--- src/rtl/alu_pkg.sv ---
// Shared opcodes, FSM encoding and flag indices for the registered ALU.
package alu_pkg;

    localparam logic [3:0] OP_ZERO = 4'd0;
    localparam logic [3:0] OP_A    = 4'd1;
    localparam logic [3:0] OP_B    = 4'd2;
    localparam logic [3:0] OP_NEGA = 4'd3;
    localparam logic [3:0] OP_NEGB = 4'd4;
    localparam logic [3:0] OP_RORA = 4'd5;
    localparam logic [3:0] OP_RORB = 4'd6;
    localparam logic [3:0] OP_LTU  = 4'd7;
    localparam logic [3:0] OP_AND  = 4'd8;
    localparam logic [3:0] OP_NOTA = 4'd9;
    localparam logic [3:0] OP_NOTB = 4'd10;
    localparam logic [3:0] OP_SUB  = 4'd11;
    localparam logic [3:0] OP_ADD  = 4'd12;
    localparam logic [3:0] OP_OR   = 4'd13;
    localparam logic [3:0] OP_XOR  = 4'd14;
    localparam logic [3:0] OP_ONES = 4'd15;

    localparam int FLAG_Z = 0;
    localparam int FLAG_N = 1;
    localparam int FLAG_C = 2;
    localparam int FLAG_V = 3;
    localparam int NFLAGS = 4;

    typedef enum logic [1:0] {
        S_IDLE = 2'd0,
        S_ROT  = 2'd1,
        S_DONE = 2'd2
    } state_t;

endpackage

--- src/rtl/alu_comb.sv ---
// Combinational op/flag evaluator; rotates pass the operand through
// unchanged, which is exactly the amt == 0 result.
module alu_comb
    import alu_pkg::*;
#(
    parameter int WIDTH = 8
) (
    input  logic [3:0]        op,
    input  logic [WIDTH-1:0]  a,
    input  logic [WIDTH-1:0]  b,
    output logic [WIDTH-1:0]  result,
    output logic [NFLAGS-1:0] flags
);

    logic [WIDTH:0]   sum;
    logic [WIDTH:0]   diff;
    logic [WIDTH-1:0] min_val;
    logic [WIDTH-1:0] r;
    logic             c;
    logic             v;

    assign sum  = {1'b0, a} + {1'b0, b};
    assign diff = {1'b0, a} - {1'b0, b};

    always_comb begin
        min_val = '0;
        min_val[WIDTH-1] = 1'b1;
    end

    always_comb begin
        r = '0;
        c = 1'b0;
        v = 1'b0;
        case (op)
            OP_ZERO: r = '0;
            OP_A:    r = a;
            OP_B:    r = b;
            OP_NEGA: begin
                r = '0 - a;
                v = (a == min_val);
            end
            OP_NEGB: begin
                r = '0 - b;
                v = (b == min_val);
            end
            OP_RORA: r = a;
            OP_RORB: r = b;
            OP_LTU:  r[0] = (a < b);
            OP_AND:  r = a & b;
            OP_NOTA: r = ~a;
            OP_NOTB: r = ~b;
            OP_SUB: begin
                r = diff[WIDTH-1:0];
                c = ~diff[WIDTH];
                v = (a[WIDTH-1] != b[WIDTH-1]) &&
                    (diff[WIDTH-1] != a[WIDTH-1]);
            end
            OP_ADD: begin
                r = sum[WIDTH-1:0];
                c = sum[WIDTH];
                v = (a[WIDTH-1] == b[WIDTH-1]) &&
                    (sum[WIDTH-1] != a[WIDTH-1]);
            end
            OP_OR:   r = a | b;
            OP_XOR:  r = a ^ b;
            OP_ONES: r = '1;
            default: r = '0;
        endcase
    end

    always_comb begin
        result = r;
        flags = '0;
        flags[FLAG_Z] = (r == '0);
        flags[FLAG_N] = r[WIDTH-1];
        flags[FLAG_C] = c;
        flags[FLAG_V] = v;
    end

endmodule

--- src/rtl/alu_seq.sv ---
// Registered ALU with valid/ready handshakes; variable rotates run
// one bit per cycle in the ROT state.
module alu_seq
    import alu_pkg::*;
#(
    parameter int WIDTH = 8,
    parameter int AMT_W = $clog2(WIDTH)
) (
    input  logic             clk,
    input  logic             rst_n,
    input  logic             in_valid,
    output logic             in_ready,
    input  logic [3:0]       op,
    input  logic [WIDTH-1:0] a,
    input  logic [WIDTH-1:0] b,
    input  logic [AMT_W-1:0] amt,
    output logic             out_valid,
    input  logic             out_ready,
    output logic [WIDTH-1:0] result,
    output logic             flag_z,
    output logic             flag_n,
    output logic             flag_c,
    output logic             flag_v,
    output logic             busy
);

    state_t            state_q, state_d;
    logic [WIDTH-1:0]  rot_q, rot_d, rot_nxt;
    logic [AMT_W-1:0]  cnt_q, cnt_d;
    logic [WIDTH-1:0]  res_q, res_d;
    logic [NFLAGS-1:0] flg_q, flg_d;
    logic [WIDTH-1:0]  comb_res;
    logic [NFLAGS-1:0] comb_flg;
    logic              rot_op;
    logic [WIDTH-1:0]  rot_src;

    alu_comb #(.WIDTH(WIDTH)) u_comb (
        .op     (op),
        .a      (a),
        .b      (b),
        .result (comb_res),
        .flags  (comb_flg)
    );

    assign rot_op  = (op == OP_RORA) || (op == OP_RORB);
    assign rot_src = (op == OP_RORA) ? a : b;
    assign rot_nxt = {rot_q[0], rot_q[WIDTH-1:1]};

    always_comb begin
        state_d   = state_q;
        rot_d     = rot_q;
        cnt_d     = cnt_q;
        res_d     = res_q;
        flg_d     = flg_q;
        in_ready  = 1'b0;
        out_valid = 1'b0;
        busy      = 1'b0;
        unique case (state_q)
            S_IDLE: in_ready = 1'b1;
            S_ROT: begin
                busy  = 1'b1;
                rot_d = rot_nxt;
                cnt_d = cnt_q - AMT_W'(1);
                if (cnt_q == AMT_W'(1)) begin
                    state_d = S_DONE;
                    res_d = rot_nxt;
                    flg_d = '0;
                    flg_d[FLAG_Z] = (rot_nxt == '0);
                    flg_d[FLAG_N] = rot_nxt[WIDTH-1];
                end
            end
            S_DONE: begin
                out_valid = 1'b1;
                in_ready  = out_ready;
                if (out_ready && !in_valid) state_d = S_IDLE;
            end
            default: state_d = S_IDLE;
        endcase
        // Accept path shared by IDLE and a draining DONE
        if (in_valid && in_ready) begin
            if (rot_op && (amt != '0)) begin
                state_d = S_ROT;
                rot_d   = rot_src;
                cnt_d   = amt;
            end else begin
                state_d = S_DONE;
                res_d   = comb_res;
                flg_d   = comb_flg;
            end
        end
    end

    always_ff @(posedge clk or negedge rst_n) begin
        if (!rst_n) begin
            state_q <= S_IDLE;
            rot_q   <= '0;
            cnt_q   <= '0;
            res_q   <= '0;
            flg_q   <= '0;
        end else begin
            state_q <= state_d;
            rot_q   <= rot_d;
            cnt_q   <= cnt_d;
            res_q   <= res_d;
            flg_q   <= flg_d;
        end
    end

    assign result = res_q;
    assign flag_z = flg_q[FLAG_Z];
    assign flag_n = flg_q[FLAG_N];
    assign flag_c = flg_q[FLAG_C];
    assign flag_v = flg_q[FLAG_V];

endmodule

--- config.mk ---
export PLATFORM = ihp-sg13g2
export DESIGN_NAME = alu_seq
export DESIGN_NICKNAME = d
export VERILOG_FILES = /design/src/rtl/alu_pkg.sv /design/src/rtl/alu_comb.sv /design/src/rtl/alu_seq.sv
export SDC_FILE = /design/constraint.sdc
export NUM_CORES = 1
export LEC_CHECK = 0
export BUFFER_PORTS_ARGS = -buffer_cell sg13g2_buf_2
export CAP_MARGIN = 20
export CELL_PAD_IN_SITES_DETAIL_PLACEMENT = 1
export CELL_PAD_IN_SITES_GLOBAL_PLACEMENT = 1
export CORE_MARGIN = 20
export CORE_UTILIZATION = 30
export DETAILED_ROUTE_END_ITERATION = 10
export PLACE_DENSITY_LB_ADDON = 0.1
export SETUP_SLACK_MARGIN = 0.05
export SLEW_MARGIN = 20
export SYNTH_ARGS = -nofsm -noshare
export SYNTH_HDL_FRONTEND = slang
export SYNTH_HIERARCHICAL = 1
export SYNTH_SLANG_ARGS = --single-unit
--- constraint.sdc ---
create_clock -name clk -period 3.3 [get_ports clk]
set_clock_uncertainty 0.2 [all_clocks]
set_input_delay 0.33 -clock clk [delete_from_list [all_inputs] [get_ports clk]]
set_output_delay 0.33 -clock clk [all_outputs]
set_load 0.02 [all_outputs]
==> results of run 1 <==
==> final cells by class <==
cell class / count / area [um^2]
Clock buffer: 5 / 118
Clock inverter: 3 / 16.3
Fill cell: 1582 / 13700
Inverter: 35 / 192
Multi-Input combinational cell: 421 / 4360
Sequential cell: 25 / 1220
Timing Repair Buffer: 91 / 735
==> worst reg2reg max path, stage delays in order (launching register included) <==
cell      delay, ps
dfrbpq_1        210
nand2b_1        150
nor4_2          310
buf_1           240
nand3_1         120
a21oi_1         100
a21o_1           90
==> synthesized netlist by cell type (all sizes together) (20+ instances only) <==
cell	instances	area share, %
o21ai	52	7.4
nand2b	26	3.8
a21oi	28	4.2
nand2	48	5.5
nor3	20	3.0
nand3	24	3.4
a22oi	24	4.1
buf	53	9.3
nor2	55	6.3
inv	35	3.0
mux2	32	9.1
dfrbpq	25	19
==> through the flow <==
stage / setup WS, ps / instance area, um^2 / util, %
2_1_floorplan: 1270 / 6370 / -
3_3_place_gp: 808 / 6520 / 32.0
3_5_place_dp: 723 / 6520 / 32.0
4_1_cts: 876 / 6650 / 32.7
5_1_grt: 712 / 6650 / 32.7
6_report: 846 / 6650 / 32.7
==> metal layers <==
layer,up-vias,share of wire [%],track usage (%)
Metal1,1977,-,-
Metal2,1843,52,17.4
Metal3,75,46,12.0
Metal4,0,2.2,0
Metal5,-,0,0
==> cells by family after synthesis <==
group | count (synthesis) | share of synthesized area (%)
AND/OR/NAND/NOR | 244 | 34.5
AO/OA/AOI/OAI | 131 | 21.7
buffers and inverters | 88 | 12.3
multiplexers | 32 | 9.11
flip-flops | 25 | 19.2
XOR/XNOR | 14 | 3.19
==> sequential cells by signal (all words and copies together) (netlist names) <==
register / flops
rot_q: 8
result: 8
cnt_q: 3
state_q: 2
flg_q: 4
==> power groups by stage <==
| stage | sequential [W] | clock [W] | combinational, W |
|---|---|---|---|
| 2_1_floorplan | 0.000623 | 0 | 0.000281 |
| 3_3_place_gp | 0.000618 | 0 | 0.000417 |
| 3_5_place_dp | 0.000622 | 0 | 0.000419 |
| 4_1_cts | 0.000619 | 0.000200 | 0.000420 |
| 5_1_grt | 0.000630 | 0.000215 | 0.000461 |
| 6_report | 0.000617 | 0.000196 | 0.000415 |
==> how the worst max path moves through the flow <==
stage	from	endpoint	slack, ps	cells past startpoint
CTS	a[1]	flg_q[0]	880	11
floorplan	b[0]	flg_q[0]	1270	10
detailed placement	a[1]	flg_q[0]	720	11
global placement	op[3]	flg_q[0]	810	12
finish	a[1]	flg_q[0]	850	11
global route	a[1]	flg_q[0]	710	11
==> run_results.csv, run 1 <==
group,metric,value,unit
drt,drt-initial-drc-count,182,
critical_path,r2r_start,"state_q[0]",
final_layout,final_cells,580,
clocking,post-cts-setup-buffers,0,
critical_path,path_buf_inv,2,
drt,first_pass_iters,4,
critical_path,slowest_stage,"a221oi_1",
clocking,cts_tree,"built",
final_layout,finish.net_count,606,
global_routing,grt_antenna_before_repair,0,
power_and_ir_drop,p_per_area,185,nW/um^2
timing,tightest_slew,411,ps
clocking,cts.sinks,25,
hold_path,hold-path-cell-count,2,
clocking,h-tree-depth,2,
timing,drv_fanout,0,
logic_synthesis,synthDistinctLibCells,37,
drt,detail-route-antenna-nets,0,
drt,drc,0,
timing,hold_violations,0,
timing,finalMaxSlewViolations,0,
timing,rsz0062_at_grt,"false",
placed_design,gp_congestion,0.507,
floorplanning,std_cell_rows,37,
clocking,clock_latency,150,ps
hold_path,hp-start,"flg_q[3]",
placed_design,placed_cells,572,
timing,hold_ws,96.8,ps
critical_path,cpMostUsedCell,"nor4_1",
drt,vias,3895,
power_and_ir_drop,irDropWorstVdd,2.11,mV
final_layout,diodes,0,
timing,max_slew_margin,83.6,%
drt,wl_per_cell,31.9,um
global_routing,grt_max_degree,9,
power_and_ir_drop,clockPowerShare,16.0,%
critical_path,worstRegToRegCells,6,
critical_path,worstSetupStartpointType,"input port",
final_layout,layout_commonest_cell,"nor2_1",
logic_synthesis,synth_warnings,4,
placed_design,port_buffers,41,
global_routing,grt-ovfl-total,0,
power_and_ir_drop,p_sw,0.000373,W
critical_path,reg2reg_setup_slack,1750,ps
critical_path,critPathRequiredTime,3130,ps
critical_path,cp_slowest_stage_delay,270,ps
floorplanning,die_w,186,um
drt,vias_per_cell,6.72,
logic_synthesis,postSynthCellCount,534,
clocking,holdBufCountCts,0,
drt,wl_metal4,407,um
power_and_ir_drop,combPwrFrac,33.8,%
power_and_ir_drop,power.share.sequential,50.3,%
hold_path,hp-class,"flop to flop",
floorplanning,ioPinCount,42,
timing,fin_tns_setup,0,ps
outcome,status,"completed",
critical_path,r2r-end,"flg_q[0]",
power_and_ir_drop,p_int,0.000853,W
run,cap_violations,0,
floorplanning,dieArea,34500,um^2
final_layout,layout_common_cells,"nor2_1 (54), o21ai_1 (52), buf_1 (50)",
logic_synthesis,synth_fp_nets,561,
power_and_ir_drop,switching_share,30.4,%
clocking,cts-root-buf,"buf_8",
critical_path,critPathTopFamily,"simple AND/OR/NAND/NOR gates",
floorplanning,n_tap_cell,0,
logic_synthesis,synth.avg_cell_area,11.9,um^2
drt,wl,18.5,mm
clocking,cts_buffers,5,
clocking,cts-resized-gates,0,
timing,period_needed,2450,ps
floorplanning,dieHeight,186,um
placed_design,dp.final_hpwl,15.3,mm
critical_path,worst_ep_arrival_time,2280,ps
global_routing,grt_pass1_vias,4145,
timing,period_share,74.4,%
final_layout,syn_to_final_growth,4.36,%
floorplanning,start_util,31.3,%
drt,dr_wl_metal3,8.44,mm
logic_synthesis,synth_flop_cell,"dfrbpq_1",
global_routing,grt_pass1_wl,28.7,mm
hold_path,holdPathEnd,"flg_q[3]",
critical_path,cp_max_fo,8,
floorplanning,core-area,20300,um^2
critical_path,crit_path_end_kind,"flop",
clocking,clockBufferDepth,2,
clocking,clkTransAtPathRegs,30,ps
final_layout,drive_above_1_share,10.0,%
logic_synthesis,ys_ff_latch,25,
drt,wirelength_metal2,9.65,mm
power_and_ir_drop,power,0.00123,W
logic_synthesis,synth-seq-area-share,19.2,%
global_routing,track_usage,7.20,%
power_and_ir_drop,p_leak,822,nW
critical_path,worstPathCellList,"buf_2 -> buf_1 -> nand3_1 -> a221oi_1 -> nor4_1 -> nor4_2 -> mux2_1 -> nor4_1 -> nand2_1 -> nor4_1 -> a21o_1",
timing,fmaxAchievable,408,MHz
timing,setup_viol,0,
logic_synthesis,netlist_area,6370,um^2
critical_path,crit_type,"input port to flop",
(Power assumes the default switching activity.)
==> run 2, diff against run 1 <==
Clock period 3.3 ns to 2.6 ns, I/O delays scaled along.
==> run 2 against run 1 <==
Critical path type unchanged. Non-clock buffer count up 11. Register-to-register slack got worse by 640 ps. Clock power rose by 24%. Worst setup slack got worse by 530 ps.
==> run_results.csv, run 2 (synthesized netlist as in run 1, its figures left out) <==
group,metric,value,unit
drt,first_pass_iters,4,
drt,vias_per_cell,6.66,
critical_path,worstPathCellList,"buf_2 -> nand3_1 -> a221oi_1 -> nor4_1 -> nor4_2 -> mux2_1 -> nor4_1 -> nand2_1 -> nor4_1 -> a21o_1",
timing,period_share,88.0,%
timing,hold_violations,0,
placed_design,dp.final_hpwl,16.0,mm
critical_path,path_buf_inv,1,
floorplanning,n_tap_cell,0,
global_routing,grt_pass1_vias,4259,
drt,dr_wl_metal3,8.64,mm
power_and_ir_drop,p_int,0.00109,W
power_and_ir_drop,power,0.00156,W
power_and_ir_drop,combPwrFrac,34.3,%
floorplanning,ioPinCount,42,
global_routing,grt_antenna_before_repair,0,
placed_design,placed_cells,582,
drt,drt-initial-drc-count,220,
final_layout,layout_commonest_cell,"buf_1",
drt,detail-route-antenna-nets,0,
timing,fin_tns_setup,0,ps
clocking,cts.sinks,25,
drt,vias,3938,
drt,highest_layer,"Metal4",
clocking,holdBufCountCts,0,
critical_path,critPathRequiredTime,2430,ps
critical_path,worst_ep_arrival_time,2120,ps
clocking,cts_buffers,5,
clocking,cts-root-buf,"buf_8",
global_routing,track_usage,7.43,%
timing,setup_viol,0,
power_and_ir_drop,irDropWorstVdd,5.46,mV
power_and_ir_drop,p_sw,0.000471,W
placed_design,port_buffers,41,
power_and_ir_drop,p_per_area,231,nW/um^2
drt,wl,19.0,mm
critical_path,crit_type,"input port to flop",
drt,wl_metal4,400,um
critical_path,cp_slowest_stage_delay,280,ps
timing,max_slew_margin,84.8,%
floorplanning,core-area,20300,um^2
global_routing,grt-ovfl-total,0,
power_and_ir_drop,power.share.sequential,50.0,%
timing,tightest_slew,382,ps
clocking,clock_latency,140,ps
timing,drv_fanout,0,
timing,rsz0062_at_grt,"false",
drt,drc,0,
critical_path,critPathTopFamily,"simple AND/OR/NAND/NOR gates",
outcome,status,"completed",
global_routing,grt_pass1_wl,29.4,mm
final_layout,finish.net_count,617,
placed_design,gp_congestion,0.504,
drt,wl_per_cell,32.1,um
critical_path,slowest_stage,"nor4_2",
clocking,h-tree-depth,2,
final_layout,layout_common_cells,"buf_1 (57), nor2_1 (54), o21ai_1 (52)",
global_routing,grt_max_degree,9,
run,cap_violations,0,
clocking,clkTransAtPathRegs,30,ps
timing,fmaxAchievable,437,MHz
critical_path,cp_max_fo,6,
clocking,cts_tree,"built",
timing,period_needed,2290,ps
hold_path,hp-class,"flop to flop",
floorplanning,start_util,31.3,%
final_layout,diodes,0,
floorplanning,dieHeight,186,um
power_and_ir_drop,p_leak,819,nW
clocking,clockBufferDepth,2,
critical_path,worstSetupStartpointType,"input port",
final_layout,postLayoutCoreUtil,33.1,%
final_layout,drive_above_1_share,10.5,%
floorplanning,die_w,186,um
critical_path,cpMostUsedCell,"nor4_1",
drt,wirelength_metal2,9.94,mm
timing,finalMaxSlewViolations,0,
final_layout,syn_to_final_growth,5.72,%
power_and_ir_drop,clockPowerShare,15.6,%
final_layout,final_cells,591,
floorplanning,std_cell_rows,37,
floorplanning,dieArea,34500,um^2
power_and_ir_drop,switching_share,30.2,%
critical_path,crit_path_end_kind,"flop",
run 2: cell types whose count changed in the layout (fill, tap and decap cells not counted):
cell	change
buf_2	+4
buf_1	+7
run 2: cell type report:
type                    instances  area (um^2)
clock buffers                   5          118
multi-input cells             421         4360
repair buffers                102          822
fillers                      1589        13600
inverters                      35          192
clock inverters                 3         16.3
flip-flops and latches         25         1220
run 2: power by group through the flow:
stage,registers [W],logic (W),clock network [W]
after detailed placement,0.000784,0.000538,0
after floorplan,0.000791,0.000357,0
after CTS,0.000781,0.000541,0.000250
after global routing,0.000794,0.000593,0.000264
final,0.000780,0.000535,0.000244
after global placement,0.000782,0.000533,0
run 2: repair_timing:
action                                  CTS  global route
resized for setup                         0             0
setup buffers                             0             1
endpoints found under the setup margin    0             1
run 2: worst min-delay path: cells and delay by family (launching register included):
kind               cells  cell delay (ps)
DFF                    1              170
AOI/OAI and AO/OA      1               50
and+or+nand+nor        1               40
run 2: per-stage QoR:
| step | hold slack, ps | instance area (um^2) | setup slack [ps] |
|---|---|---|---|
| 2_1_floorplan | 110 | 6370 | 639 |
| 3_3_place_gp | 91.7 | 6590 | 121 |
| 3_5_place_dp | 96.3 | 6590 | 90.7 |
| 4_1_cts | 94.9 | 6730 | 244 |
| 5_1_grt | 97.2 | 6740 | 81.1 |
| 6_report | 100 | 6740 | 312 |
run 2: per-layer routing:
metal | GRT usage [%] | vias up
Metal1 | - | 1996
Metal2 | 18.0 | 1868
Metal3 | 12.3 | 74
Metal4 | 0.0394 | 0
Metal5 | 0 | -
run 2: final timing paths:
kind	end	depth (start not counted)	from	slack (ps)
setup / recovery	flg_q[0]	10	a[0]	310
hold / removal	flg_q[3]	2	flg_q[3]	100
setup reg to reg	flg_q[0]	6	state_q[0]	1110
hold reg to reg	flg_q[3]	2	flg_q[3]	100
max in group asynchronous	rot_q[6]	2	rst_n	1760
min in group asynchronous	result[5]	1	rst_n	130
==> run 3, diff against run 2 <==
Settings changed: ABC_AREA set to 1, GPL_ROUTABILITY_DRIVEN set to 0.
==> run 3 against run 2 <==
Count of clock-buffer cells in the layout stayed put. Combinational power down 20%. Routed wire length decreased by 24%. Global-route usage is 0.58 points lower. Sequential share of layout area rose by 3.4 points. Total power fell by 15%. Sequential power down 5.1%. Via count shrank 14%.
==> run_results.csv, run 3 <==
group,metric,value,unit
outcome,status,"completed",
final_layout,finish.net_count,594,
clocking,clockBufferDepth,2,
final_layout,diodes,0,
floorplanning,ioPinCount,42,
logic_synthesis,synth_top_area_share,23.4,%
logic_synthesis,postSynthCellCount,512,
placed_design,dp.final_hpwl,12.2,mm
drt,first_pass_iters,4,
timing,setup_viol,0,
timing,finalMaxSlewViolations,0,
run,cap_violations,0,
clocking,cts-resized-gates,0,
critical_path,crit_path_end_kind,"flop",
power_and_ir_drop,power.share.sequential,55.6,%
drt,drc,0,
drt,vias,3388,
final_layout,fillerInstances,1391,
clocking,cts_tree,"built",
timing,max_slew_margin,84.4,%
critical_path,cp_max_fo,7,
global_routing,use_metal3,10.8,%
logic_synthesis,synth_compound_area_share,12.2,%
critical_path,cpMostUsedCell,"nand3_1",
global_routing,grt_max_degree,9,
drt,wl_per_cell,25.4,um
logic_synthesis,ys_top_cells_by_area,"dfrbpq_1 (23%), nand2_1 (18%), nand3_1 (10%)",
floorplanning,core-area,16900,um^2
power_and_ir_drop,p_per_area,235,nW/um^2
critical_path,worstSetupStartpointType,"input port",
timing,fmaxAchievable,469,MHz
timing,fin_tns_setup,0,ps
logic_synthesis,synth_fp_nets,539,
clocking,cts.sinks,25,
timing,rsz0062_at_grt,"false",
timing,tightest_slew,391,ps
clocking,post-cts-setup-buffers,0,
global_routing,grt-ovfl-total,0,
global_routing,grt_use_metal2,17.3,%
power_and_ir_drop,p_leak,658,nW
timing,period_needed,2130,ps
floorplanning,std_cell_rows,34,
power_and_ir_drop,clockPowerShare,12.4,%
critical_path,critPathRequiredTime,2480,ps
timing,hold_violations,0,
clocking,clock_latency,200,ps
global_routing,grt_antenna_before_repair,0,
logic_synthesis,synth_top_cells_by_count,"nand2_1 (132), nor2_1 (70), inv_1 (68)",
floorplanning,die_w,172,um
final_layout,drive_above_1_share,13.6,%
critical_path,path_buf_inv,2,
global_routing,grt.busiest_layer,"Metal2",
drt,wl,14.4,mm
clocking,h-tree-depth,2,
timing,drv_fanout,0,
logic_synthesis,synth-seq-area-share,23.4,%
critical_path,worst_ep_arrival_time,2020,ps
global_routing,grt_pass1_vias,3686,
timing,period_share,82.1,%
power_and_ir_drop,p_sw,0.000398,W
floorplanning,dieHeight,172,um
drt,vias_per_cell,5.96,
placed_design,dp_slack,257,ps
floorplanning,dieArea,29600,um^2
critical_path,crit_type,"input port to flop",
logic_synthesis,netlist_area,5230,um^2
global_routing,grt_pass1_wl,23.3,mm
hold_path,hp-class,"input port to flop",
logic_synthesis,synth_flop_cell,"dfrbpq_1",
logic_synthesis,synth_warnings,4,
power_and_ir_drop,combPwrFrac,32.1,%
logic_synthesis,synth_most_common_cell,"nand2_1",
final_layout,post-route-cell-area,5670,um^2
clocking,clkTransAtPathRegs,50,ps
clocking,cts_buffers,5,
global_routing,track_usage,6.85,%
critical_path,worstPathCellList,"buf_2 -> buf_1 -> xnor2_1 -> nand2_2 -> nand3_1 -> nand3_1 -> nand2_1 -> nand2_2 -> nand2_2 -> nand2_2 -> nand3_1 -> nand3_1 -> nand3_1 -> nand3_1 -> nor2b_1 -> nor2_1 -> nand2_1",
logic_synthesis,synthDistinctLibCells,28,
critical_path,cp_slowest_stage_delay,250,ps
drt,drt-initial-drc-count,145,
logic_synthesis,synth_comb_area_leader,"simple AND/OR/NAND/NOR gates",
clocking,holdBufCountCts,0,
critical_path,critPathTopFamily,"simple AND/OR/NAND/NOR gates",
power_and_ir_drop,irDropWorstVdd,3.93,mV
final_layout,syn_to_final_growth,8.25,%
logic_synthesis,synth_xor_area_share,1.66,%
logic_synthesis,synthMuxAreaShare,0,%
clocking,cts-root-buf,"buf_4",
logic_synthesis,synth.avg_cell_area,10.2,um^2
global_routing,gr-usage-metal4,0,%
logic_synthesis,synth_top_cell_by_area,"dfrbpq_1",
placed_design,port_buffers,41,
power_and_ir_drop,switching_share,29.9,%
timing,fin_ws,466,ps
final_layout,layout_common_cells,"nand2_1 (132), inv_1 (71), nor2_1 (70)",
logic_synthesis,ys_ff_latch,25,
drt,detail-route-antenna-nets,0,
floorplanning,n_tap_cell,0,
logic_synthesis,yosys.area_share.simple,51.5,%
critical_path,slowest_stage,"xnor2_1",
placed_design,place_area,5580,um^2
power_and_ir_drop,p_int,0.000933,W
final_layout,layout_commonest_cell,"nand2_1",
floorplanning,start_util,31.0,%
-- run 3: cell families after synthesis --
| kind of cell | Yosys count |
|---|---|
| XOR/XNOR | 6 |
| flip-flops | 25 |
| AO/OA/AOI/OAI | 68 |
| AND/OR/NAND/NOR | 327 |
| buffers and inverters | 86 |
-- run 3: power by group through the flow --
stage | Clock, W | Sequential [W] | Combinational [W]
2_1_floorplan | 0 | 0.000763 | 0.000267
3_3_place_gp | 0 | 0.000747 | 0.000432
3_5_place_dp | 0 | 0.000749 | 0.000433
4_1_cts | 0.000171 | 0.000742 | 0.000435
5_1_grt | 0.000185 | 0.000751 | 0.000487
6_report | 0.000165 | 0.000740 | 0.000427
-- run 3: area by class of cell --
class                           instances  area, um^2  share of cell area, %
Clock buffer                            5        72.6                   1.28
Multi-Input combinational cell        401        3420                   60.4
Sequential cell                        25        1220                   21.6
Clock inverter                          3        16.3                  0.288
Inverter                               73         414                   7.30
Timing Repair Buffer                   61         517                   9.13
-- run 3: worst reg2reg max path: stages (launching register included) --
cell      delay, ps
dfrbpq_1        220
inv_4            40
nor2_2           40
nor3_2          140
nand2_2         140
buf_1           150
buf_1           160
inv_1            80
nand2_1          70
nand2_1          40
-- run 3: routing by layer --
layer	routed length, um	vias up
Metal3	6610	40
Metal4	259	0
Metal1	-	1762
Metal2	7550	1586
Metal5	0	-
-- run 3: through the flow --
step / instances / utilization [%] / power [W] / hold slack, ps
after floorplan: 512 / - / 0.00103 / 75.9
after global placement: 560 / 33.0 / 0.00118 / 85.6
after detailed placement: 560 / 33.0 / 0.00118 / 90.0
after CTS: 568 / 33.5 / 0.00135 / 20.8
after global routing: 568 / 33.5 / 0.00142 / 22.1
final: 568 / 33.5 / 0.00133 / 26.0
-- run 3: final timing paths --
kind | startpoint | end | slack [ps] | cells after the start
hold / removal | amt[2] | cnt_q[2] | 30 | 3
max in group asynchronous | rst_n | flg_q[1] | 1590 | 3
setup / recovery | a[1] | result[7] | 470 | 17
hold reg to reg | result[3] | result[3] | 100 | 2
setup reg to reg | state_q[1] | flg_q[2] | 1200 | 9
min in group asynchronous | rst_n | cnt_q[1] | 50 | 1
